$ cat src/rtl/sipo_deser_param.sv
// sipo_deser_param: parametrised serial-in/parallel-out deserialiser.
//   Shifts qualified serial bits into a WIDTH-bit register. Each completed frame
//   is presented on a registered parallel port with a valid/ready handshake. A
//   sticky overrun flag is raised when a frame completes while the previous one
//   is still pending and not being accepted.
// Parameters:
//   WIDTH     : frame width in bits (>= 2)
//   MSB_FIRST : 1 -> first received bit lands in pa_out[WIDTH-1], 0 -> pa_out[0]
// Ports:
//   clk       : clock, all updates on posedge
//   rst       : asynchronous active-low reset
//   se_in     : serial data bit
//   se_valid  : se_in qualifier
//   clr       : synchronous clear of frame state and flags
//   pa_ready  : consumer accepts pa_out this cycle
//   pa_out    : last completed frame (registered)
//   pa_valid  : pa_out holds an unaccepted frame (registered)
//   ovf       : sticky overrun flag (registered)
//   busy      : partial frame in progress, decoded from the bit counter
module sipo_deser_param #(
  parameter int unsigned WIDTH     = 8,
  parameter bit          MSB_FIRST = 1'b1
) (
  input  logic             clk,
  input  logic             rst,
  input  logic             se_in,
  input  logic             se_valid,
  input  logic             clr,
  input  logic             pa_ready,
  output logic [WIDTH-1:0] pa_out,
  output logic             pa_valid,
  output logic             ovf,
  output logic             busy
);

  localparam int unsigned CNT_W = $clog2(WIDTH);
  localparam logic [CNT_W-1:0] CNT_LAST = CNT_W'(WIDTH - 1);

  logic [WIDTH-1:0] sr_q, sr_d;
  logic [CNT_W-1:0] cnt_q, cnt_d;
  logic [WIDTH-1:0] pa_out_q, pa_out_d;
  logic             pa_valid_q, pa_valid_d;
  logic             ovf_q, ovf_d;

  logic [WIDTH-1:0] sr_shift;
  logic             frame_done;
  logic             xfer;

  // Shift-register value after taking se_in, in the configured bit order
  always_comb begin
    sr_shift = sr_q;
    if (MSB_FIRST) begin
      sr_shift = {sr_q[WIDTH-2:0], se_in};
    end else begin
      sr_shift = {se_in, sr_q[WIDTH-1:1]};
    end
  end

  assign frame_done = se_valid && (cnt_q == CNT_LAST);
  assign xfer       = pa_valid_q && pa_ready;

  // Next-state: clear dominates; a completion reloads the output even when a
  // transfer happens on the same edge, so back-to-back frames need no bubble.
  always_comb begin
    sr_d       = sr_q;
    cnt_d      = cnt_q;
    pa_out_d   = pa_out_q;
    pa_valid_d = pa_valid_q;
    ovf_d      = ovf_q;

    if (clr) begin
      sr_d       = '0;
      cnt_d      = '0;
      pa_out_d   = '0;
      pa_valid_d = 1'b0;
      ovf_d      = 1'b0;
    end else begin
      if (se_valid) begin
        sr_d  = sr_shift;
        cnt_d = frame_done ? '0 : cnt_q + CNT_W'(1);
      end

      if (frame_done) begin
        pa_out_d   = sr_shift;
        pa_valid_d = 1'b1;
        // Pending frame overwritten without being taken
        if (pa_valid_q && !pa_ready) begin
          ovf_d = 1'b1;
        end
      end else if (xfer) begin
        pa_valid_d = 1'b0;
      end
    end
  end

  // State registers
  always_ff @(posedge clk or negedge rst) begin
    if (!rst) begin
      sr_q       <= '0;
      cnt_q      <= '0;
      pa_out_q   <= '0;
      pa_valid_q <= 1'b0;
      ovf_q      <= 1'b0;
    end else begin
      sr_q       <= sr_d;
      cnt_q      <= cnt_d;
      pa_out_q   <= pa_out_d;
      pa_valid_q <= pa_valid_d;
      ovf_q      <= ovf_d;
    end
  end

  assign pa_out   = pa_out_q;
  assign pa_valid = pa_valid_q;
  assign ovf      = ovf_q;
  assign busy     = (cnt_q != '0);

endmodule

$ cat config.mk
export PLATFORM = asap7
export DESIGN_NAME = sipo_deser_param
export DESIGN_NICKNAME = d
export VERILOG_FILES = /design/src/rtl/sipo_deser_param.sv
export SDC_FILE = /design/constraint.sdc
export NUM_CORES = 1
export LEC_CHECK = 0
export BUFFER_PORTS_ARGS = -buffer_cell BUFx4_ASAP7_75t_R
export CORE_ASPECT_RATIO = 1.2
export CORE_MARGIN = 1.5
export CORE_UTILIZATION = 50
export CORNER = BC
export CTS_BUF_LIST = BUFx4_ASAP7_75t_R BUFx8_ASAP7_75t_R
export CTS_CLUSTER_DIAMETER = 8
export DETAILED_ROUTE_END_ITERATION = 7
export GPL_ROUTABILITY_DRIVEN = 0
export GPL_TIMING_DRIVEN = 1
export PLACE_DENSITY = 0.73
export SLEW_MARGIN = 20
export SYNTH_ARGS = -nofsm -noshare
export SYNTH_HDL_FRONTEND = slang
export SYNTH_SLANG_ARGS = --single-unit
$ cat constraint.sdc
# times in ps, capacitances in fF
create_clock -name clk -period 240 [get_ports clk]
set_clock_uncertainty 5 [all_clocks]
set_input_delay 48 -clock clk [delete_from_list [all_inputs] [get_ports clk]]
set_output_delay 48 -clock clk [all_outputs]
set_load 5 [all_outputs]
==> metrics.md, run 1 <==
| Metric | Value |
|---|---|
| Post-Synthesis Mean Instance Area | `0.165 sq um` |
| Worst-case vdd ir drop | `5260 uV` |
| Hold buffers post-CTS | `0` |
| Post CTS Setup Buffer Count | `0` |
| Delay of the slowest cell on the worst path | `61 ps` |
| Netlist Area Pre-Place | `13.5 sq um` |
| Cell with the largest stage delay on the worst path | `DFFASRHQNx1` |
| Maximum number of pins on one net before global-route repair | `21` |
| Area after detailed placement | `16.5 sq um` |
| CTS tree | `built` |
| PortBufs | `16` |
| DRC viols | `0` |
| Final cycle utilization of the critical path | `85.0%` |
| Worst reg-to-reg path cell count | `2` |
| Wire length of the first global-routing pass | `334 um` |
| Parity-gate share of the synthesized area counting xor and xnor cells | `1.19%` |
| Placement Rows | `20` |
| Maximum clock path buffer count | `2` |
| Power per unit of standard cell area | `10800 mW/mm^2` |
| Clock sink count | `20` |
| N_diodes | `0` |
| Cell count after placement | `151` |
| Initial DRC Count | `19` |
| Static leakage | `0.00679 uW` |
| Critical path buffers and inverters | `2` |
| Effective utilization at floorplan | `53.2%` |
| Leading area contributor after synthesis | `DFFASRHQNx1` |
| #FFs+latches synth | `20` |
| Actual slew at the worst max-slew pin | `66.3 ps` |
| Register area share after synthesis | `56.2%` |
| Critical Path, Cell by Cell | `AND3x1 > INVx1 > BUFx4` |
| Crit-path leading delay family | `flip-flops` |
| Critical path type | `reg2out` |
| Number of violations of the max-capacitance limit | `0` |
| Share of synthesized cell area in and, or, nand and nor gates | `11.0%` |
| Layout cell share with drive strength beyond 1 | `28.1%` |
| Antenna Violating Nets Remaining | `0` |
| Number of resized instances in the post-cts repair step | `0` |
| Post-synth cell types | `22` |
| Arrival time of the worst setup path | `151 ps` |
| Maximum level of the CTS H-tree | `1` |
| Final design instance area without fill | `16.8 sq um` |
| Crit path required time | `187 ps` |
| Result of the run | `finished, final reports clean` |
| Compound-Gate Fraction of Synth Area | `20.1%` |
| Clock tree root buffer cell | `BUFx4` |
| Startpoint Class | `flop` |
| Num CTS Buffers | `3` |
| Horizontal extent of the die | `7.74 um` |
| Count of mapped cells out of synthesis | `82` |
| Area share of the largest cell type after synthesis | `56.2%` |
| Final setup viols | `0` |
| Average detailed-routed wire length per instance | `1.32 um` |
| Routed via count | `822` |
| Final worst path period need | `204 ps` |
| Post-layout instance count excluding filler cells | `154` |
| DP Wirelength | `158 um` |
| Vias in the first global route | `734` |
| Setup repair after global routing missed its margin | `false` |
| I/O pin count | `17` |
| Top achievable clock speed | `4900 MHz` |
| Area growth from synthesis to final layout | `24.2%` |
| Fill cells | `142` |
| Final hold viol count | `0` |
| Vias per Instance | `5.34` |
| Max transition margin | `79.3%` |
| Die H | `8.69 um` |
| Clock edge transition at the registers on the reported setup and hold paths | `17 ps` |
| Total wire length | `204 um` |
| Commonest cells after routing, fill and taps aside | `20 x DFFASRHQNx1, 20 x TIEHIx1, 19 x BUFx4` |
| Skew-Pair Late Insertion Delay | `39 ps` |
| Overall Global Routing Usage | `3.92%` |
| Net total in the final layout | `122` |
| Core region area | `25.4 sq um` |
| Number of iterations in the first detailed-routing pass | `2` |
| Count of pins over their slew limit | `0` |
| Category of the worst setup path capture point | `output pin` |
| Synth warnings | `1` |
| Dominant combinational cell family by area after synthesis | `compound AO/OA/AOI/OAI gates` |
| Path class of the lowest-slack min-delay path | `in2async` |
| Count of cell instances traversed by the critical path | `3` |
| Main area contributors after synthesis | `DFFASRHQNx1 56%, OAI22x1 9.7%, OA211x2 6.0%` |
| Adder and majority gate portion of the synthesized area | `0%` |
| Grt total ovfl | `0` |
| Floorplan die area | `67.3 sq um` |
| Final sum of negative setup slack | `0 ps` |
| Worst-path fanout max | `7` |
## sequential cells by signal, indices dropped and copies added, names as in the netlist
name / count
cnt_q: 3
pa_out: 8
pa_valid: 1
sr_q: 7
ovf: 1
## where the power goes
part	switching [uW]	internal, uW
combinational	17.4	12.4
clock	36.0	30.2
sequential	5.78	79.9
## worst paths after layout
check	startpoint	slack [ps]	end
worst max-delay path	cnt_q[0]	36	busy
worst min-delay path	rst	8	pa_out[3]
worst max register to register	cnt_q[0]	76	pa_out[7]
worst min register to register	sr_q[3]	33	pa_out[4]
max in group asynchronous	rst	211	sr_q[6]
min in group clk	clr	17	ovf
## worst register-to-register path, stage by stage (launching register included)
cell and delay [ps]:
DFFASRHQNx1 61, OR5x1 63, OAI22x1 19
## stage by stage
stage	hold WS [ps]	worst slack (ps)	power (uW)	util, %
floorplan	26.1	89.5	112	-
global placement	33.1	57.1	117	64.9
detailed placement	33.5	54.4	117	64.9
CTS	8.98	37.6	181	66.1
global route	8.35	31.1	187	66.1
finish	7.87	35.9	182	66.1
## cell usage after synthesis
cell,n
OR3x4,1
OR3x1,1
INVx1,17
BUFx6f,3
XNOR2x2,1
OA211x2,7
NOR2x1,1
OAI21x1,1
BUFx3,1
DFFASRHQNx1,20
BUFx2,2
OR2x2,1
TIEHIx1,1
AOI21x1,2
NAND2x1,7
OR4x1,1
INVx5,1
AND2x2,1
OR5x1,1
AND3x1,2
AO31x2,1
OAI22x1,9
## cell type report
cell class	count	area, sq um	area share (%)
Timing Repair Buffer	16	1.63	9.74
Inverter	18	0.846	5.04
Tap cell	40	1.17	6.96
Clock buffer	3	0.306	1.83
Multi-Input combinational cell	37	4.36	26.0
Sequential cell	20	7.58	45.2
Tie cell	20	0.875	5.22
## layer usage
layer | vias to the layer above | global-route usage [%] | routed length, um
M2 | 460 | 8.37 | 80
M3 | 38 | 7.69 | 100
M7 | - | 0 | 0
M5 | 0 | 1.77 | 8
M6 | 0 | 0 | 0
M4 | 13 | 1.43 | 14
M1 | 311 | - | -
## cells by family after synthesis
group | after synthesis
buffers and inverters | 24
AOI/OAI and AO/OA | 20
DFF | 20
and+or+nand+nor | 16
xor gates and xnor gates | 1
other | 1
(Power assumes the default switching activity.)
==> run 2: changes to the inputs <==
Settings changed: CORE_MARGIN 1.5 to 1, PLACE_DENSITY 0.73 to 0.7.
==> run 2 against run 1 <==
  * Critical path depth unchanged
  * Global-route usage up 1.4 points
  * Hold slack gained 0.58 ps
  * Flip-flop and latch count did not move
  * Critical endpoint unchanged
  * Design area did not move
  * Sequential power is essentially flat
  * Setup slack improved by 1.4 ps
  * Critical path type unchanged
  * Highest routed layer unchanged
==> metrics.md, run 2 (synthesized netlist as in run 1, its figures left out) <==
| Metric | Value |
|---|---|
| Result of the run | `finished, final reports clean` |
| Layout cell share with drive strength beyond 1 | `28.1%` |
| Combinational group share of total power | `16.5%` |
| Horizontal extent of the die | `6.74 um` |
| Num CTS Buffers | `3` |
| Max transition margin | `79.6%` |
| Final worst path period need | `203 ps` |
| Actual slew at the worst max-slew pin | `65.3 ps` |
| Floorplan die area | `51.9 sq um` |
| Crit path required time | `187 ps` |
| Worst-case vdd ir drop | `4300 uV` |
| Skew-Pair Late Insertion Delay | `38 ps` |
| Setup repair after global routing missed its margin | `false` |
| Wire length of the first global-routing pass | `328 um` |
| Maximum level of the CTS H-tree | `1` |
| PortBufs | `16` |
| Startpoint Class | `flop` |
| Internal portion of total power | `123 uW` |
| Vias per Instance | `5.27` |
| Antenna Violating Nets Remaining | `0` |
| DRC viols | `0` |
| Critical path buffers and inverters | `2` |
| Vias in the first global route | `738` |
| Delay of the slowest cell on the worst path | `60 ps` |
| Switching part of the total | `32.5%` |
| Area growth from synthesis to final layout | `24.2%` |
| Overall Global Routing Usage | `5.33%` |
| Maximum clock path buffer count | `2` |
| Path class of the lowest-slack min-delay path | `in2async` |
| Final hold viol count | `0` |
| Number of flip-flops in the largest register | `8` |
| Initial DRC Count | `2` |
| Clock tree root buffer cell | `BUFx4` |
| I/O pin count | `17` |
| Average detailed-routed wire length per instance | `1.31 um` |
| Number of resized instances in the post-cts repair step | `0` |
| Routed via count | `811` |
| Total chip power | `181 uW` |
| Placement Rows | `20` |
| Clock edge transition at the registers on the reported setup and hold paths | `16 ps` |
| Final cycle utilization of the critical path | `84.4%` |
| Commonest cells after routing, fill and taps aside | `20 x DFFASRHQNx1, 20 x TIEHIx1, 19 x BUFx4` |
| Final setup viols | `0` |
| Total wire length | `202 um` |
| N_diodes | `0` |
| Category of the worst setup path capture point | `output pin` |
| Top achievable clock speed | `4930 MHz` |
| Die H | `7.69 um` |
| Power share of the sequential group | `47.3%` |
| Net total in the final layout | `122` |
| Static leakage | `0.00679 uW` |
| Post-route worst hold slack | `8.44 ps` |
| Grt total ovfl | `0` |
| Share of total power in the clock network | `36.2%` |
| Clock sink count | `20` |
| Crit-path leading delay family | `flip-flops` |
| Number of iterations in the first detailed-routing pass | `2` |
| Number of violations of the max-capacitance limit | `0` |
| Net switching power | `58.9 uW` |
| Worst-path fanout max | `7` |
| Final sum of negative setup slack | `0 ps` |
| Cell with the largest stage delay on the worst path | `DFFASRHQNx1` |
| DP Wirelength | `159 um` |
| CTS tree | `built` |
| Count of pins over their slew limit | `0` |
| Power per unit of standard cell area | `10800 mW/mm^2` |
| Post CTS Setup Buffer Count | `0` |
| Maximum number of pins on one net before global-route repair | `21` |
| Critical path type | `reg2out` |
| Core region area | `25.4 sq um` |
| Effective utilization at floorplan | `53.2%` |
| Hold buffers post-CTS | `0` |
| Arrival time of the worst setup path | `150 ps` |
| Critical Path, Cell by Cell | `AND3x1 > INVx1 > BUFx4` |
[run 2: final cells by class]
cell class,instances,area (sq um)
tap,40,1.17
inverter,18,0.846
fill,146,8.60
sequential,20,7.58
tie,20,0.875
timing repair buffer,16,1.63
multi-input combinational,37,4.36
clock buffer,3,0.306
[run 2: per-layer routing]
metal / vias up / wire length (um) / track usage [%]
M6: 0 / 0 / 0
M5: 0 / 12 / 3.65
M2: 445 / 71 / 11.0
M1: 311 / - / -
M3: 43 / 100 / 9.89
M4: 12 / 17 / 1.95
M7: - / 0 / 0
[run 2: power by group through the flow]
stage          Sequential (uW)  Combinational [uW]  Clock (uW)
3_3_place_gp              87.8                29.5           0
2_1_floorplan             85.9                25.7           0
6_report                  85.8                30.0        65.7
4_1_cts                   85.7                30.0        67.1
3_5_place_dp              87.7                29.9           0
5_1_grt                   86.0                31.4        69.9
[run 2: worst paths after layout]
kind | cells past startpoint | start | slack (ps) | to
max | 3 | cnt_q[0] | 37 | busy
min | 1 | rst | 8 | pa_out[0]
max reg2reg | 2 | cnt_q[0] | 78 | pa_out[7]
min reg2reg | 1 | sr_q[5] | 33 | pa_out[6]
max in group asynchronous | 1 | rst | 210 | cnt_q[1]
min in group clk | 2 | clr | 17 | pa_valid
[run 2: metrics by stage]
stage	instance area, sq um	setup slack, ps	cells	utilization (%)
6_report	16.8	37.3	154	66.1
5_1_grt	16.8	34.8	154	66.1
4_1_cts	16.8	37.5	154	66.1
3_5_place_dp	16.5	55.1	151	64.9
3_3_place_gp	16.5	56.9	151	64.9
2_1_floorplan	14.3	89.5	101	-
==> run 3: changes to the inputs <==
Clock period 240 ps to 190 ps, I/O delays scaled along.
==> run 3 against run 2 <==
  * Flip-flop and latch count unchanged
  * Critical path depth is the same
  * Setup slack lost 34 ps
  * Critical path type unchanged
  * Die area is the same
  * Non-clock buffer count up 6
  * Sequential power up 25%
  * Clock power up 69%
  * Highest routed layer unchanged
  * Clock-buffer cell count grew 1
  * Design area rose by 4.1%
==> metrics.md, run 3 (synthesized netlist as in run 1, its figures left out) <==
| Metric | Value |
|---|---|
| Result of the run | `finished, final reports clean` |
| Final sum of negative setup slack | `0 ps` |
| Total chip power | `261 uW` |
| DRC viols | `0` |
| Average detailed-routed wire length per instance | `1.32 um` |
| Routed via count | `829` |
| Skew-Pair Late Insertion Delay | `39 ps` |
| Count of pins over their slew limit | `0` |
| Startpoint Class | `flop` |
| Worst-path fanout max | `6` |
| Vias in the first global route | `795` |
| Effective utilization at floorplan | `53.2%` |
| DP Wirelength | `154 um` |
| Area growth from synthesis to final layout | `29.3%` |
| Number of flip-flops in the largest register | `8` |
| Antenna Violating Nets Remaining | `0` |
| Total wire length | `212 um` |
| Floorplan die area | `51.9 sq um` |
| Critical path type | `reg2out` |
| Placement Rows | `20` |
| Crit path required time | `147 ps` |
| Layout cell share with drive strength beyond 1 | `32.2%` |
| Critical Path, Cell by Cell | `AND3x1 > INVx1 > BUFx4` |
| Arrival time of the worst setup path | `143 ps` |
| Final hold viol count | `0` |
| Final core utilization | `68.8%` |
| I/O pin count | `17` |
| Max transition margin | `79.7%` |
| Horizontal extent of the die | `6.74 um` |
| Initial DRC Count | `41` |
| Category of the worst setup path capture point | `output pin` |
| Net total in the final layout | `128` |
| Worst-case vdd ir drop | `5940 uV` |
| Worst setup slack before clock tree synthesis | `23.7 ps` |
| Number of resized instances in the post-cts repair step | `0` |
| Clock tree root buffer cell | `BUFx4` |
| PortBufs | `16` |
| Path class of the lowest-slack min-delay path | `in2reg` |
| Die H | `7.69 um` |
| Worst reg-to-reg path cell count | `3` |
| Power per unit of standard cell area | `15000 mW/mm^2` |
| Setup repair after global routing missed its margin | `false` |
| CTS tree | `built` |
| Delay of the slowest cell on the worst path | `56 ps` |
| Final cycle utilization of the critical path | `98.1%` |
| Clock sink count | `20` |
| Commonest cells after routing, fill and taps aside | `20 x DFFASRHQNx1, 20 x TIEHIx1, 19 x BUFx4` |
| Worst Hold Depth | `2` |
| Maximum number of pins on one net before global-route repair | `21` |
| Worst Hold Launch | `clr` |
| Core region area | `25.4 sq um` |
| Final setup viols | `0` |
| Cell with the largest stage delay on the worst path | `DFFASRHQNx1` |
| Startpoint of the most critical register-to-register path | `cnt_q[1]` |
| Clock edge transition at the registers on the reported setup and hold paths | `17 ps` |
| Wire length of the first global-routing pass | `356 um` |
| N_diodes | `0` |
| Setup slack, reg-to-reg | `18 ps` |
| End of the worst register-to-register path | `pa_out[2]` |
| Vias per Instance | `5.15` |
| Maximum level of the CTS H-tree | `1` |
| Number of iterations in the first detailed-routing pass | `2` |
| Number of violations of the max-capacitance limit | `0` |
| Overall Global Routing Usage | `5.54%` |
| Actual slew at the worst max-slew pin | `65.0 ps` |
| Top achievable clock speed | `5360 MHz` |
| Grt total ovfl | `0` |
| Static leakage | `0.00755 uW` |
| Final worst path period need | `186 ps` |
| Worst min-delay path endpoint | `pa_valid` |
| Num CTS Buffers | `3` |
| Maximum clock path buffer count | `2` |
| Setup WS post-layout | `3.54 ps` |
## run 3: cell count changes in the layout (fill, tap and decap cells not counted)
cell   before  now
BUFx2       0    1
BUFx3       0    5
BUFx8       0    1
## run 3: how the worst max path moves through the flow
stage	slack (ps)	end	cells after the start	from
after global placement	26	pa_out[0]	4	se_valid
after CTS	1	busy	3	cnt_q[1]
after floorplan	49	pa_out[1]	5	se_valid
after detailed placement	24	pa_out[7]	4	se_valid
after global routing	0.4	busy	3	cnt_q[1]
final	4	busy	3	cnt_q[1]
## run 3: cell type report
cell class | instances | area (sq um)
tap | 40 | 1.17
tie | 20 | 0.875
fill | 145 | 7.92
multi-input combinational | 37 | 4.36
timing repair buffer | 22 | 2.14
clock buffer | 4 | 0.481
inverter | 18 | 0.846
sequential | 20 | 7.58
## run 3: critical path: cells and delay by family, from the launching register on
| kind | cells | cell delay (ps) |
|---|---|---|
| buffers and inverters | 2 | 27 |
| AND/OR/NAND/NOR | 1 | 21 |
| flip-flops | 1 | 56 |
## run 3: metal layers
metal  up-vias  global-route usage (%)  wire length [um]
M1         324                       -                 -
M2         444                    11.4                74
M3          48                    11.0               107
M4          13                    2.12                18
M5           0                    2.82                12
M6           0                       0                 0
M7           -                       0                 0
## run 3: what timing repair did
item | 4_1_cts | 5_1_grt
setup buffers | 1 | 3
endpoints found under the setup margin | 1 | 1
hold buffers | 1 | 0
hold endpoints to repair | 19 | 0
## run 3: stage by stage
stage	hold slack, ps	std cells	area [sq um]
finish	5.44	161	17.5
global route	4.80	161	17.5
CTS	5.61	158	17.2
detailed placement	33.3	152	16.5
global placement	33.3	152	16.5
floorplan	16.1	101	14.3
## run 3: power breakdown
group          internal [uW]  switching, uW
Clock                   61.5           49.2
Sequential               101           5.87
Combinational           19.0           24.5
